This design was run with a modified .lib file in place of the original IHP SG13G2 PDK's. Gate delays, capacitances and power were changed (see the excerpt below), so these are not the results of the original IHP SG13G2. The PDK's .lef, .gds and wire RC files are unchanged.

--- config.mk ---
export PLATFORM = ihp-sg13g2
export DESIGN_NAME = conv_accbin_stream
export DESIGN_NICKNAME = d
export VERILOG_FILES = /design/src/rtl/conv_accbin_stream.sv
export SDC_FILE = /design/constraint.sdc
export NUM_CORES = 2
export LEC_CHECK = 0
export BUFFER_PORTS_ARGS = -buffer_cell sg13g2_buf_2
export CORE_ASPECT_RATIO = 0.7
export CORE_MARGIN = 22
export CORE_UTILIZATION = 31
export DETAILED_ROUTE_END_ITERATION = 16
export LIB_FILES = /design/modified/sg13g2_stdcell_typ_1p20V_25C.lib
export PLACE_DENSITY = 0.45
export SETUP_SLACK_MARGIN = 0.1
export SYNTH_ARGS = -nofsm -noshare
export SYNTH_HDL_FRONTEND = slang
export SYNTH_SLANG_ARGS = --single-unit
--- constraint.sdc ---
create_clock -name clk -period 5.3 [get_ports clk]
set_input_delay 0.795 -clock clk [delete_from_list [all_inputs] [get_ports clk]]
set_output_delay 0.795 -clock clk [all_outputs]
set_load 0.02 [all_outputs]
--- src/rtl/conv_accbin_stream.sv ---
// Streaming binary-conv back end: accumulates TAPS signed terms per channel and adds
// a per-channel offset. It emits one sign bit per channel per pixel, one cycle after the final tap.
module conv_accbin_stream #(
   parameter int CH   = 18,
   parameter int TAPS = 5,
   parameter int PIX  = 576,
   parameter int bW   = 8
) (
   input  logic                  clk,
   input  logic                  rst_n,
   input  logic                  in_valid,
   output logic                  in_ready,
   input  logic [CH*bW-1:0]      in_data,
   input  logic                  off_we,
   input  logic [$clog2(CH)-1:0] off_addr,
   input  logic [bW-1:0]         off_data,
   output logic                  out_valid,
   input  logic                  out_ready,
   output logic [CH-1:0]         out_bits,
   output logic                  out_last,
   output logic                  err_addr
);
   localparam int ACCW = bW + $clog2(TAPS) + 1;
   localparam int SW   = ACCW + 1;
   localparam int AW   = $clog2(CH);
   localparam int TW   = $clog2(TAPS);
   localparam int PW   = (PIX > 1) ? $clog2(PIX) : 1;
   localparam logic [TW-1:0] TAP_LAST = TW'(TAPS - 1);
   localparam logic [PW-1:0] PIX_LAST = PW'(PIX - 1);
   localparam logic [AW:0]   CH_LIM   = (AW+1)'(CH);

   logic signed [ACCW-1:0] acc_q [CH];
   logic signed [ACCW-1:0] acc_d [CH];
   logic signed [bW-1:0]   off_q [CH];
   logic signed [bW-1:0]   off_d [CH];
   logic [TW-1:0]          tap_cnt_q, tap_cnt_d;
   logic [PW-1:0]          pix_cnt_q, pix_cnt_d;
   logic                   out_valid_q, out_valid_d;
   logic [CH-1:0]          out_bits_q, out_bits_d;
   logic                   out_last_q, out_last_d;
   logic                   err_q, err_d;

   logic                   last_tap, accept, fin;
   logic signed [bW-1:0]   term;
   logic signed [SW-1:0]   sum;

   // Only the final tap can stall, and only while a result is still unconsumed.
   assign last_tap = (tap_cnt_q == TAP_LAST);
   assign in_ready = !last_tap || !out_valid_q || out_ready;
   assign accept   = in_valid && in_ready;
   assign fin      = accept && last_tap;

   always_comb begin
      tap_cnt_d   = tap_cnt_q;
      pix_cnt_d   = pix_cnt_q;
      out_valid_d = out_valid_q;
      out_bits_d  = out_bits_q;
      out_last_d  = out_last_q;
      err_d       = err_q;
      term        = '0;
      sum         = '0;
      for (int c = 0; c < CH; c++) begin
         acc_d[c] = acc_q[c];
         off_d[c] = off_q[c];
      end

      if (out_valid_q && out_ready) begin
         out_valid_d = 1'b0;
      end

      if (accept) begin
         tap_cnt_d = last_tap ? '0 : tap_cnt_q + TW'(1);
         for (int c = 0; c < CH; c++) begin
            term = $signed(in_data[c*bW +: bW]);
            // Tap 0 overwrites, so no separate clear cycle is needed between pixels.
            acc_d[c] = (tap_cnt_q == '0) ? ACCW'(term) : acc_q[c] + ACCW'(term);
            sum      = SW'(acc_q[c]) + SW'(term) + SW'(off_q[c]);
            if (fin) begin
               out_bits_d[c] = ~sum[SW-1];
            end
         end
      end

      if (fin) begin
         out_valid_d = 1'b1;
         out_last_d  = (pix_cnt_q == PIX_LAST);
         pix_cnt_d   = (pix_cnt_q == PIX_LAST) ? '0 : pix_cnt_q + PW'(1);
      end

      if (off_we) begin
         if ({1'b0, off_addr} >= CH_LIM) begin
            err_d = 1'b1;
         end else begin
            for (int c = 0; c < CH; c++) begin
               if (off_addr == AW'(c)) begin
                  off_d[c] = $signed(off_data);
               end
            end
         end
      end
   end

   always_ff @(posedge clk or negedge rst_n) begin
      if (!rst_n) begin
         for (int c = 0; c < CH; c++) begin
            acc_q[c] <= '0;
            off_q[c] <= '0;
         end
         tap_cnt_q   <= '0;
         pix_cnt_q   <= '0;
         out_valid_q <= 1'b0;
         out_bits_q  <= '0;
         out_last_q  <= 1'b0;
         err_q       <= 1'b0;
      end else begin
         acc_q       <= acc_d;
         off_q       <= off_d;
         tap_cnt_q   <= tap_cnt_d;
         pix_cnt_q   <= pix_cnt_d;
         out_valid_q <= out_valid_d;
         out_bits_q  <= out_bits_d;
         out_last_q  <= out_last_d;
         err_q       <= err_d;
      end
   end

   assign out_valid = out_valid_q;
   assign out_bits  = out_bits_q;
   assign out_last  = out_last_q;
   assign err_addr  = err_q;

endmodule
--- ihp-sg13g2_excerpts/config.mk ---
# Some lines of ihp-sg13g2/config.mk
# The design's config.mk overrides what is set with ?=.
export DONT_USE_CELLS += \
sg13g2_lgcp_1 \
sg13g2_sighold \
sg13g2_slgcp_1 \
sg13g2_dfrbp_2
export MIN_ROUTING_LAYER    ?= Metal2
export MAX_ROUTING_LAYER    ?= Metal5
--- ihp-sg13g2_excerpts/tech.lef ---
# Some lines of ihp-sg13g2/lef/sg13g2_tech.lef
LAYER Metal2
  TYPE ROUTING ;
  DIRECTION VERTICAL ;
  PITCH 0.48 ;
  WIDTH 0.20 ;
END Metal2
LAYER Metal3
  TYPE ROUTING ;
  DIRECTION HORIZONTAL ;
  PITCH 0.42 ;
  WIDTH 0.20 ;
END Metal3
LAYER Metal4
  TYPE ROUTING ;
  DIRECTION VERTICAL ;
  PITCH 0.48 ;
  WIDTH 0.20 ;
END Metal4
LAYER Metal5
  TYPE ROUTING ;
  DIRECTION HORIZONTAL ;
  PITCH 0.42 ;
  WIDTH 0.20 ;
END Metal5
# Some lines of ihp-sg13g2/lef/sg13g2_stdcell.lef
SITE CoreSite
  CLASS CORE ;
  SIZE 0.48 BY 3.78 ;
END CoreSite
--- ihp-sg13g2_excerpts/setRC.tcl ---
# Some lines of ihp-sg13g2/setRC.tcl
# Resistance in kohm and capacitance in pF, per um of wire. Final timing uses extracted values instead.
set_layer_rc -layer Metal2 -resistance 2.53519E-03 -capacitance 1.69121E-04
set_layer_rc -layer Metal3 -resistance 1.54329E-03 -capacitance 1.82832E-04
set_layer_rc -layer Metal4 -resistance 6.31424E-04 -capacitance 1.66454E-04
set_layer_rc -layer Metal5 -resistance 6.84051E-04 -capacitance 8.57431E-05
set_wire_rc -signal -resistance 2.07259E-03 -capacitance 1.73072E-04
set_wire_rc -clock -resistance 2.48603E-03 -capacitance 1.44812E-04
--- ihp-sg13g2_excerpts/modified/cells.lib ---
/* modified .lib (not the original values) */
/* An excerpt, not the whole library; the values are the modified ones that the flow read. Cells:
   for some kinds of gate, the type with the most instances after synthesis. It also covers part of
   the worst setup path after synthesis. Some of that path's arcs have their delay table, with only
   the index points near the path's slews and loads. Where several tables fit an arc's edges, the
   slowest sets its delay; tables that set no delay on this path are left out. Further tables are
   examples, with their first few index points only. Everything else is left out. */
/* /design/modified/sg13g2_stdcell_typ_1p20V_25C.lib (modified) */
library (sg13g2_stdcell_typ_1p20V_25C) {
  delay_model : table_lookup;
  capacitive_load_unit (1,pf);
  leakage_power_unit : "1pW";
  time_unit : "1ns";
  voltage_unit : "1V";
  nom_voltage : 1.2;
  power_lut_template (POWER_7x7ds1) {
    variable_1 : input_transition_time;
    variable_2 : total_output_net_capacitance;
  }
  lu_table_template (TIMING_DELAY_7x7ds1) {
    variable_1 : input_net_transition;
    variable_2 : total_output_net_capacitance;
  }
  power_lut_template (passive_POWER_7x1ds1) {
    variable_1 : input_transition_time;
  }
  cell (sg13g2_a21oi_1) {
    area : 9.072;
    cell_leakage_power : 75.5548;
    pin (Y) {
      direction : "output";
      function : "!((A1*A2)+B1)";
      internal_power () {
        related_pin : "B1";
        rise_power (POWER_7x7ds1) {
          index_1 ("0.0186, 0.0966");
          index_2 ("0.001, 0.0234");
          values ( \
            "0.00317488, 0.00380834", \
            "0.00309073, 0.00345601" \
          );
        }
      }
    }
    pin (A1) {
      direction : "input";
      capacitance : 0.00301392;
      rise_capacitance : 0.00298592;
      fall_capacitance : 0.00304192;
    }
    pin (A2) {
      direction : "input";
      capacitance : 0.00304949;
      rise_capacitance : 0.00309582;
      fall_capacitance : 0.00300316;
    }
    pin (B1) {
      direction : "input";
      capacitance : 0.00287829;
      rise_capacitance : 0.0029488;
      fall_capacitance : 0.00280779;
    }
  }
  cell (sg13g2_a21oi_2) {
    area : 14.5152;
    pin (Y) {
      direction : "output";
      function : "!((A1*A2)+B1)";
      timing () {
        related_pin : "A2";
        timing_sense : negative_unate;
        timing_type : combinational;
        cell_fall (TIMING_DELAY_7x7ds1) {
          index_1 ("0.0186, 0.0966");
          index_2 ("0.001, 0.0468");
          values ( \
            "0.0777849, 0.263437", \
            "0.131218, 0.334846" \
          );
        }
      }
    }
    pin (A1) {
      direction : "input";
      capacitance : 0.00581304;
      rise_capacitance : 0.00575811;
      fall_capacitance : 0.00586796;
    }
    pin (A2) {
      direction : "input";
      capacitance : 0.00608028;
      rise_capacitance : 0.00617136;
      fall_capacitance : 0.0059892;
    }
    pin (B1) {
      direction : "input";
      capacitance : 0.00564011;
      rise_capacitance : 0.00578165;
      fall_capacitance : 0.00549856;
    }
  }
  cell (sg13g2_a221oi_1) {
    area : 14.5152;
    pin (Y) {
      direction : "output";
      function : "!((A1*A2)+(B1*B2)+C1)";
      timing () {
        related_pin : "A2";
        timing_sense : negative_unate;
        timing_type : combinational;
        when : "(A1 * B1 * !B2 * !C1)";
        cell_rise (TIMING_DELAY_7x7ds1) {
          index_1 ("0.0186, 0.0966");
          index_2 ("0.001, 0.0234");
          values ( \
            "0.226566, 0.607913", \
            "0.284376, 0.668124" \
          );
        }
      }
    }
    pin (A1) {
      direction : "input";
      capacitance : 0.00296655;
      rise_capacitance : 0.00294125;
      fall_capacitance : 0.00299185;
    }
    pin (A2) {
      direction : "input";
      capacitance : 0.00300247;
      rise_capacitance : 0.00305076;
      fall_capacitance : 0.00295419;
    }
    pin (B1) {
      direction : "input";
      capacitance : 0.00292453;
      rise_capacitance : 0.00291621;
      fall_capacitance : 0.00293285;
    }
    pin (B2) {
      direction : "input";
      capacitance : 0.00302059;
      rise_capacitance : 0.00308525;
      fall_capacitance : 0.00295594;
    }
    pin (C1) {
      direction : "input";
      capacitance : 0.0028559;
      rise_capacitance : 0.00293337;
      fall_capacitance : 0.00277843;
    }
  }
  cell (sg13g2_and2_1) {
    area : 9.072;
    cell_leakage_power : 136.234;
    pin (X) {
      direction : "output";
      function : "(A*B)";
    }
    pin (A) {
      direction : "input";
      capacitance : 0.0032799;
      rise_capacitance : 0.00328224;
      fall_capacitance : 0.00327755;
    }
    pin (B) {
      direction : "input";
      capacitance : 0.00327159;
      rise_capacitance : 0.00334045;
      fall_capacitance : 0.00320273;
    }
  }
  cell (sg13g2_and3_2) {
    area : 12.7008;
    pin (X) {
      direction : "output";
      function : "(A*B*C)";
      timing () {
        related_pin : "C";
        timing_sense : positive_unate;
        timing_type : combinational;
        cell_fall (TIMING_DELAY_7x7ds1) {
          index_1 ("0.0186, 0.0966, 0.174");
          index_2 ("0.001, 0.0468, 0.078");
          values ( \
            "0.159019, 0.289056, 0.358758", \
            "0.238356, 0.369822, 0.439676", \
            "0.296956, 0.432102, 0.502058" \
          );
        }
      }
    }
    pin (A) {
      direction : "input";
      capacitance : 0.00329525;
      rise_capacitance : 0.00329044;
      fall_capacitance : 0.00330007;
    }
    pin (B) {
      direction : "input";
      capacitance : 0.00325591;
      rise_capacitance : 0.00331637;
      fall_capacitance : 0.00319545;
    }
    pin (C) {
      direction : "input";
      capacitance : 0.00326091;
      rise_capacitance : 0.00333589;
      fall_capacitance : 0.00318594;
    }
  }
  cell (sg13g2_buf_1) {
    area : 7.2576;
    cell_leakage_power : 99.2853;
    pin (X) {
      direction : "output";
      function : "A";
    }
    pin (A) {
      direction : "input";
      capacitance : 0.0026029;
      rise_capacitance : 0.00263664;
      fall_capacitance : 0.00256916;
    }
  }
  cell (sg13g2_buf_2) {
    area : 9.072;
    pin (X) {
      direction : "output";
      function : "A";
      timing () {
        related_pin : "A";
        timing_sense : positive_unate;
        timing_type : combinational;
        cell_rise (TIMING_DELAY_7x7ds1) {
          index_1 ("0.174, 0.3294, 0.6408");
          index_2 ("0.001, 0.0468");
          values ( \
            "0.229579, 0.371337", \
            "0.297944, 0.447948", \
            "0.391827, 0.561111" \
          );
        }
      }
    }
    pin (A) {
      direction : "input";
      capacitance : 0.00301215;
      rise_capacitance : 0.00306245;
      fall_capacitance : 0.00296185;
    }
  }
  cell (sg13g2_buf_8) {
    area : 23.5872;
    pin (X) {
      direction : "output";
      function : "A";
      timing () {
        related_pin : "A";
        timing_sense : positive_unate;
        timing_type : combinational;
        cell_rise (TIMING_DELAY_7x7ds1) {
          index_1 ("0.0966, 0.174");
          index_2 ("0.001, 0.1872, 0.312");
          values ( \
            "0.182673, 0.327005, 0.412255", \
            "0.230638, 0.378799, 0.463866" \
          );
        }
      }
    }
    pin (A) {
      direction : "input";
      capacitance : 0.00985065;
      rise_capacitance : 0.0100152;
      fall_capacitance : 0.00968613;
    }
  }
  cell (sg13g2_dfrbpq_1) {
    area : 48.9888;
    cell_leakage_power : 479.885;
    pin (Q) {
      direction : "output";
      function : "IQ";
      timing () {
        related_pin : "CLK";
        timing_sense : non_unate;
        timing_type : rising_edge;
        cell_rise (TIMING_DELAY_7x7ds1) {
          index_1 ("0.0186, 0.0966");
          index_2 ("0.001, 0.0234");
          values ( \
            "0.256352, 0.363352", \
            "0.317968, 0.425911" \
          );
        }
      }
    }
    pin (CLK) {
      direction : "input";
      capacitance : 0.00293586;
      rise_capacitance : 0.00314751;
      fall_capacitance : 0.00268893;
      internal_power () {
        rise_power (passive_POWER_7x1ds1) {
          index_1 ("0.0186, 0.0966, 0.174");
          values ( \
            "0.0125934, 0.012153, 0.0121831" \
          );
        }
      }
    }
    pin (D) {
      direction : "input";
      capacitance : 0.0015048;
      rise_capacitance : 0.0014941;
      fall_capacitance : 0.0015155;
    }
    pin (RESET_B) {
      direction : "input";
      capacitance : 0.00539186;
      rise_capacitance : 0.00540239;
      fall_capacitance : 0.00538308;
    }
    ff (IQ,IQN) {
      clear : "RESET_B'";
      clocked_on : "CLK";
      next_state : "D";
    }
  }
  cell (sg13g2_inv_1) {
    area : 5.4432;
    cell_leakage_power : 54.1828;
    pin (Y) {
      direction : "output";
      function : "!(A)";
      timing () {
        related_pin : "A";
        timing_sense : negative_unate;
        timing_type : combinational;
        cell_rise (TIMING_DELAY_7x7ds1) {
          index_1 ("0.0186, 0.0966, 0.174");
          index_2 ("0.001, 0.0234, 0.039");
          values ( \
            "0.0263228, 0.108668, 0.164015", \
            "0.0509868, 0.163045, 0.220598", \
            "0.0633079, 0.206118, 0.270383" \
          );
        }
      }
    }
    pin (A) {
      direction : "input";
      capacitance : 0.0028101;
      rise_capacitance : 0.00286082;
      fall_capacitance : 0.0027594;
    }
  }
  cell (sg13g2_mux2_1) {
    area : 18.144;
    cell_leakage_power : 288.217;
    pin (X) {
      direction : "output";
      function : "(!S*A0)+(S*A1)";
      timing () {
        related_pin : "A0";
        timing_sense : positive_unate;
        timing_type : combinational;
        cell_rise (TIMING_DELAY_7x7ds1) {
          index_1 ("0.0186, 0.0966, 0.174");
          index_2 ("0.001, 0.0234, 0.039");
          values ( \
            "0.104202, 0.197346, 0.255893", \
            "0.151042, 0.244625, 0.3033", \
            "0.182917, 0.277677, 0.336541" \
          );
        }
      }
    }
    pin (A0) {
      direction : "input";
      capacitance : 0.00392058;
      rise_capacitance : 0.00398044;
      fall_capacitance : 0.00386069;
    }
    pin (A1) {
      direction : "input";
      capacitance : 0.0040673;
      rise_capacitance : 0.00412693;
      fall_capacitance : 0.00400767;
    }
    pin (S) {
      direction : "input";
      capacitance : 0.00712094;
      rise_capacitance : 0.00718619;
      fall_capacitance : 0.00705568;
    }
  }
  cell (sg13g2_nand2_1) {
    area : 7.2576;
    cell_leakage_power : 57.6844;
    pin (Y) {
      direction : "output";
      function : "!(A*B)";
      timing () {
        related_pin : "A";
        timing_sense : negative_unate;
        timing_type : combinational;
        cell_rise (TIMING_DELAY_7x7ds1) {
          index_1 ("0.0186, 0.0966, 0.174");
          index_2 ("0.001, 0.0234, 0.039");
          values ( \
            "0.025217, 0.0964149, 0.144407", \
            "0.0485132, 0.143759, 0.193463", \
            "0.060139, 0.181272, 0.236912" \
          );
        }
      }
    }
    pin (A) {
      direction : "input";
      capacitance : 0.00271277;
      rise_capacitance : 0.00275198;
      fall_capacitance : 0.00267357;
    }
    pin (B) {
      direction : "input";
      capacitance : 0.00279943;
      rise_capacitance : 0.00291027;
      fall_capacitance : 0.00268859;
    }
  }
  cell (sg13g2_nor2_1) {
    area : 7.2576;
    cell_leakage_power : 52.2418;
    pin (Y) {
      direction : "output";
      function : "!(A+B)";
      timing () {
        related_pin : "A";
        timing_sense : negative_unate;
        timing_type : combinational;
        cell_rise (TIMING_DELAY_7x7ds1) {
          index_1 ("0.0186, 0.0966");
          index_2 ("0.001, 0.0234");
          values ( \
            "0.0440453, 0.181563", \
            "0.0688911, 0.214242" \
          );
        }
      }
    }
    pin (A) {
      direction : "input";
      capacitance : 0.00383126;
      rise_capacitance : 0.00379535;
      fall_capacitance : 0.00386717;
    }
    pin (B) {
      direction : "input";
      capacitance : 0.00367802;
      rise_capacitance : 0.00377089;
      fall_capacitance : 0.00358513;
    }
  }
  cell (sg13g2_o21ai_1) {
    area : 9.072;
    cell_leakage_power : 111.443;
    pin (Y) {
      direction : "output";
      function : "!((A1+A2)*B1)";
      timing () {
        related_pin : "A2";
        timing_sense : negative_unate;
        timing_type : combinational;
        cell_rise (TIMING_DELAY_7x7ds1) {
          index_1 ("0.0186, 0.0966");
          index_2 ("0.001, 0.0234, 0.039");
          values ( \
            "0.0695957, 0.257473, 0.385246", \
            "0.104598, 0.29987, 0.428062" \
          );
        }
      }
      internal_power () {
        related_pin : "B1";
        rise_power (POWER_7x7ds1) {
          index_1 ("0.0186, 0.0966, 0.174");
          index_2 ("0.001, 0.0234, 0.039");
          values ( \
            "0.00284813, 0.00371182, 0.003699", \
            "0.0025902, 0.00331488, 0.00338042", \
            "0.00283957, 0.00307161, 0.00330092" \
          );
        }
      }
    }
    pin (A1) {
      direction : "input";
      capacitance : 0.0032704;
      rise_capacitance : 0.00336025;
      fall_capacitance : 0.00318055;
    }
    pin (A2) {
      direction : "input";
      capacitance : 0.00324038;
      rise_capacitance : 0.00342171;
      fall_capacitance : 0.00305905;
    }
    pin (B1) {
      direction : "input";
      capacitance : 0.00311334;
      rise_capacitance : 0.00320063;
      fall_capacitance : 0.00302605;
    }
  }
  cell (sg13g2_or2_1) {
    area : 9.072;
    cell_leakage_power : 68.937;
    pin (X) {
      direction : "output";
      function : "(A+B)";
      timing () {
        related_pin : "A";
        timing_sense : positive_unate;
        timing_type : combinational;
        cell_rise (TIMING_DELAY_7x7ds1) {
          index_1 ("0.0186, 0.0966");
          index_2 ("0.001, 0.0234");
          values ( \
            "0.0665127, 0.144362", \
            "0.110366, 0.188833" \
          );
        }
      }
    }
    pin (A) {
      direction : "input";
      capacitance : 0.0033575;
      rise_capacitance : 0.00334465;
      fall_capacitance : 0.00337034;
    }
    pin (B) {
      direction : "input";
      capacitance : 0.00312408;
      rise_capacitance : 0.00319459;
      fall_capacitance : 0.00305357;
    }
  }
  cell (sg13g2_xnor2_1) {
    area : 14.5152;
    cell_leakage_power : 136.337;
    pin (Y) {
      direction : "output";
      function : "!(A^B)";
      timing () {
        related_pin : "A";
        timing_sense : non_unate;
        timing_type : combinational;
        cell_rise (TIMING_DELAY_7x7ds1) {
          index_1 ("0.0186, 0.0966");
          index_2 ("0.001, 0.0234");
          values ( \
            "0.0707149, 0.24234", \
            "0.106519, 0.284158" \
          );
        }
      }
    }
    pin (A) {
      direction : "input";
      capacitance : 0.00680237;
      rise_capacitance : 0.00684253;
      fall_capacitance : 0.00676221;
    }
    pin (B) {
      direction : "input";
      capacitance : 0.00615686;
      rise_capacitance : 0.00618263;
      fall_capacitance : 0.00613108;
    }
  }
}
# results with the modified .lib
Cells and area after synthesis, for the excerpt's cell types
Instances and area: o21ai_1 (number 679, area of all instances 6159.9 um^2); buf_1 (number 521, area of all instances 3781.2 um^2); nor2_1 (number 518, area of all instances 3759.4 um^2); a21oi_1 (number 483, area of all instances 4381.8 um^2); nand2_1 (number 425, area of all instances 3084.5 um^2); dfrbpq_1 (number 394, area of all instances 19301.6 um^2); inv_1 (number 321, area of all instances 1747.3 um^2); a221oi_1 (number 180, area of all instances 2612.7 um^2); mux2_1 (number 177, area of all instances 3211.5 um^2); xnor2_1 (number 174, area of all instances 2525.6 um^2); buf_2 (number 114, area of all instances 1034.2 um^2); and2_1 (number 79, area of all instances 716.7 um^2); or2_1 (number 56, area of all instances 508.0 um^2); a21oi_2 (number 10, area of all instances 145.2 um^2); buf_8 (number 4, area of all instances 94.3 um^2); and3_2 (number 2, area of all instances 25.4 um^2); other types (19) (number 1136, area of all instances 12100.2 um^2); total (number 5273, area of all instances 65189.6 um^2).

Cell delays on the worst setup path before layout
No wires, ideal clock.

Path type: input to register. Input arrival: 0.7950 ns.

Arc by arc: buf_8 (arc A->X, edge in and out fall->fall, input transition 0.0000 ns, fanout 5, output load 0.0142 pF, cell delay 0.1147 ns, arrival at the output 0.9097 ns); a21o_1 (arc A1->X, edge in and out fall->fall, input transition 0.0397 ns, fanout 1, output load 0.0028 pF, cell delay 0.2008 ns, arrival at the output 1.1105 ns); a21o_1 (arc A2->X, edge in and out fall->fall, input transition 0.0521 ns, fanout 1, output load 0.0041 pF, cell delay 0.2347 ns, arrival at the output 1.3451 ns); buf_4 (arc A->X, edge in and out fall->fall, input transition 0.0593 ns, fanout 6, output load 0.0181 pF, cell delay 0.1832 ns, arrival at the output 1.5283 ns); a221oi_1 (arc B2->Y, edge in and out fall->rise, input transition 0.0587 ns, fanout 1, output load 0.0031 pF, cell delay 0.2687 ns, arrival at the output 1.7970 ns); buf_2 (arc A->X, edge in and out rise->rise, input transition 0.2094 ns, fanout 5, output load 0.0177 pF, cell delay 0.2976 ns, arrival at the output 2.0946 ns); o21ai_1 (arc A1->Y, edge in and out rise->fall, input transition 0.1057 ns, fanout 2, output load 0.0054 pF, cell delay 0.1142 ns, arrival at the output 2.2089 ns); a21o_1 (arc A2->X, edge in and out fall->fall, input transition 0.0715 ns, fanout 1, output load 0.0041 pF, cell delay 0.2496 ns, arrival at the output 2.4584 ns); buf_4 (arc A->X, edge in and out fall->fall, input transition 0.0593 ns, fanout 5, output load 0.0154 pF, cell delay 0.1794 ns, arrival at the output 2.6379 ns); o21ai_1 (arc A2->Y, edge in and out fall->rise, input transition 0.0549 ns, fanout 1, output load 0.0100 pF, cell delay 0.1629 ns, arrival at the output 2.8008 ns); buf_8 (arc A->X, edge in and out rise->rise, input transition 0.1634 ns, fanout 5, output load 0.0183 pF, cell delay 0.2378 ns, arrival at the output 3.0385 ns); a21oi_2 (arc A2->Y, edge in and out rise->fall, input transition 0.0578 ns, fanout 6, output load 0.0185 pF, cell delay 0.1789 ns, arrival at the output 3.2174 ns); and3_2 (arc C->X, edge in and out fall->fall, input transition 0.1520 ns, fanout 2, output load 0.0058 pF, cell delay 0.2944 ns, arrival at the output 3.5118 ns); a21o_1 (arc A2->X, edge in and out fall->fall, input transition 0.0595 ns, fanout 1, output load 0.0030 pF, cell delay 0.2342 ns, arrival at the output 3.7460 ns); a221oi_1 (arc A2->Y, edge in and out fall->rise, input transition 0.0537 ns, fanout 1, output load 0.0015 pF, cell delay 0.2610 ns, arrival at the output 4.0070 ns).

Arrival time: 4.0070 ns. Required time: 5.0286 ns. Path slack: 1.0216 ns.

# results with the modified .lib
==> flow_summary.yaml <==
outcome:
  status: "finished, final reports clean"
drt:
  wirelength_mm: 162.4
  drc: 0
  drtPass1Iterations: 5
  via_per_inst: 6.623
  vias: 35170
  postRouteAntennaNets: 0
  dr.first_iter.drc_count: 1703
  routedWlPerCell_um: 30.58
yosys:
  ys_types: 35
  synth_seq_area_share_pct: 29.61
  netlist.area_leader.share_pct: 29.61
  synth_fp_nets: 5435
  synth_most_common_cell: "o21ai_1"
  synth_area_per_cell_um2: 12.36
  synth-seq-cells: 394
  synth.area.top_cells: "dfrbpq_1 (30%), o21ai_1 (9.4%), a21oi_1 (6.7%)"
  synth_commonest_cells: "o21ai_1 (679), buf_1 (521), nor2_1 (518)"
  synth_flop_cell: "dfrbpq_1"
  synth_top_cell_by_area: "dfrbpq_1"
  syn_area_mm2: 0.06519
  syn_inst: 5273
  yosysWarnings: 1
critical_path:
  cpMaxStageDelayCell: "a221oi_1"
  r2r_cells: 10
  crit_start: "acc_q[109]"
  cp_max_fo: 8
  cp-end-kind: "flip-flop"
  crit_cells: 10
  slowest_delay_ns: 0.69
  worstPathRequired_ns: 5.75
  crit_chain: "a21o_1 > a21o_1 > a221oi_1 > o21ai_1 > a21o_1 > o21ai_1 > a21oi_2 > and3_2 > a21o_1 > a221oi_1"
  crit_family: "compound AO/OA/AOI/OAI gates"
  arrival_ns: 4.77
  cp-start-kind: "flip-flop"
  crit_top_cell: "a21o_1"
  r2r_end: "acc_q[119]"
  critPathBufInv: 0
  rr_startpoint: "acc_q[109]"
  crit_type: "reg -> reg"
  reg2reg_slack_ns: 0.98
floorplan:
  rows: 101
  taps: 0
  die_w_um: 592.1
  coreArea_mm2: 0.2091
  start_util_pct: 31.18
  die_area_mm2: 0.2532
  boundaryPins: 184
  die_y_um: 427.7
cts:
  cts_tree: "built"
  cts-root-buf: "buf_16"
  clock_latency_ns: 0.74
  hold_buffers: 0
  ctsResizeCount: 0
  post-cts-setup-buffer-count: 0
  clock_sinks: 394
  clk_path_buf_depth: 3
  path_clk_slew_ns: 0.06
  h-tree-depth: 3
  numCtsBuffers: 59
final_layout:
  seq_area_mm2: 0.01930
  multiInputGateArea_mm2: 0.03858
  fillCellCount: 14060
  final_layout_size_suffix_gt1_share_pct: 5.650
  final_nets: 5467
  area_delta_synth_final_pct: 4.191
  layoutNonFillerInstCount: 5311
sta:
  fin_tns_setup_ns: 0
  finalHoldViolations: 0
  finalMaxSlewViolations: 0
  max_slew_margin_pct: 46.50
  fmaxAchievable_mhz: 231.6
  setup_ws_ns: 0.9822
  max_slew.worst_pin.slew_ns: 1.341
  setup_viol: 0
  period_needed_ns: 4.318
  rsz0062_at_grt: "no"
  fin_worst_skew_ns: 0.01682
  finalCritPeriodShare_pct: 81.47
  drv_fanout: 0
placed_design:
  hpwlAfterDp_mm: 127.1
  port_buffers: 183
  dp_cells: 5244
  place.gp.congestion: 0.4920
  dp_slack_ns: 0.5250
global_route:
  grt_pass1_wl_mm: 244.0
  grt_pass1_vias: 35050
  grt_max_degree: 9
  grt_overflow: 0
  antenna_found_initial: 2
  grt_usage_pct: 8.049
power_and_ir_drop:
  cellLeakagePower_nw: 6316
  irDropWorstVdd_v: 0.005204
  power_density_mw_per_mm2: 279.8
worst_hold_path:
  hold_end: "out_valid"
  min_path_cells: 3
  hold_path_class: "in -> reg"
  hold_path.startpoint: "out_ready"
job:
  cap_violations: 0
## layout by cell type (no fill, tap or decap), types with 204 or more instances in the layout
master,instances
a21oi_1,483
buf_1,436
buf_2,204
dfrbpq_1,394
inv_1,321
nand2_1,425
nand3_1,230
nor2_1,518
nor3_1,206
o21ai_1,679
## metal layers
metal	wire length (um)	up-vias	track usage [%]
Metal5	19	-	0
Metal4	3161	7	0.1322
Metal3	80020	540	14.71
Metal2	79210	16210	17.57
Metal1	-	18420	-
## worst max path at each step
stage / to / slack, ns
after floorplan: acc_q[119] / 1.02
after global placement: acc_q[119] / 0.60
after detailed placement: acc_q[119] / 0.53
after CTS: acc_q[119] / 1.05
after global routing: acc_q[119] / 0.64
final: acc_q[119] / 0.98
## stage by stage
step           cell area (um2)  util (%)  hold WS (ns)  power [mW]
6_report                 67930     32.49        0.4216       19.01
3_3_place_gp             64930     31.05        0.4414       15.56
3_5_place_dp             64930     31.05        0.4410       15.56
5_1_grt                  67920     32.48        0.2552       20.22
4_1_cts                  67920     32.48        0.2733       19.03
2_1_floorplan            65190         -        0.4306       14.29
## power by group
group	internal [mW]	total, mW	switching, mW
clock network	2.37	3.46	1.09
logic	3.95	8.31	4.35
registers	6.25	7.24	0.990
total	12.6	19.0	6.43
## area by class of cell
cell class | count | area share [%]
Sequential cell | 394 | 28.42
Clock buffer | 66 | 4.407
Inverter | 321 | 2.572
Antenna cell | 1 | 0.008013
Timing Repair Buffer | 653 | 7.800
Multi-Input combinational cell | 3876 | 56.80
## registers in the layout, indices dropped and copies added (netlist names)
name	cells
acc_q	216
err_addr	1
off_q	144
out_bits	18
out_last	1
out_valid	1
pix_cnt_q	10
tap_cnt_q	3
## tightest hold or removal path, cell delays in order
cell and delay (ns):
buf_2 0.10, nand2b_1 0.13, nand2_1 0.07
## logic make-up (layout without fill, tap and decap cells)
kind of cell / after synthesis / after routing / share of synthesized area [%]
AOI/OAI and AO/OA: 1590 / 1590 / 24.77
xor gates and xnor gates: 201 / 201 / 4.475
buffers and inverters: 1003 / 1040 / 11.22
DFF: 394 / 394 / 29.61
muxes: 177 / 177 / 4.926
other: 0 / 1 / 0
and+or+nand+nor: 1908 / 1908 / 25.01
(Power assumes the default switching activity.)
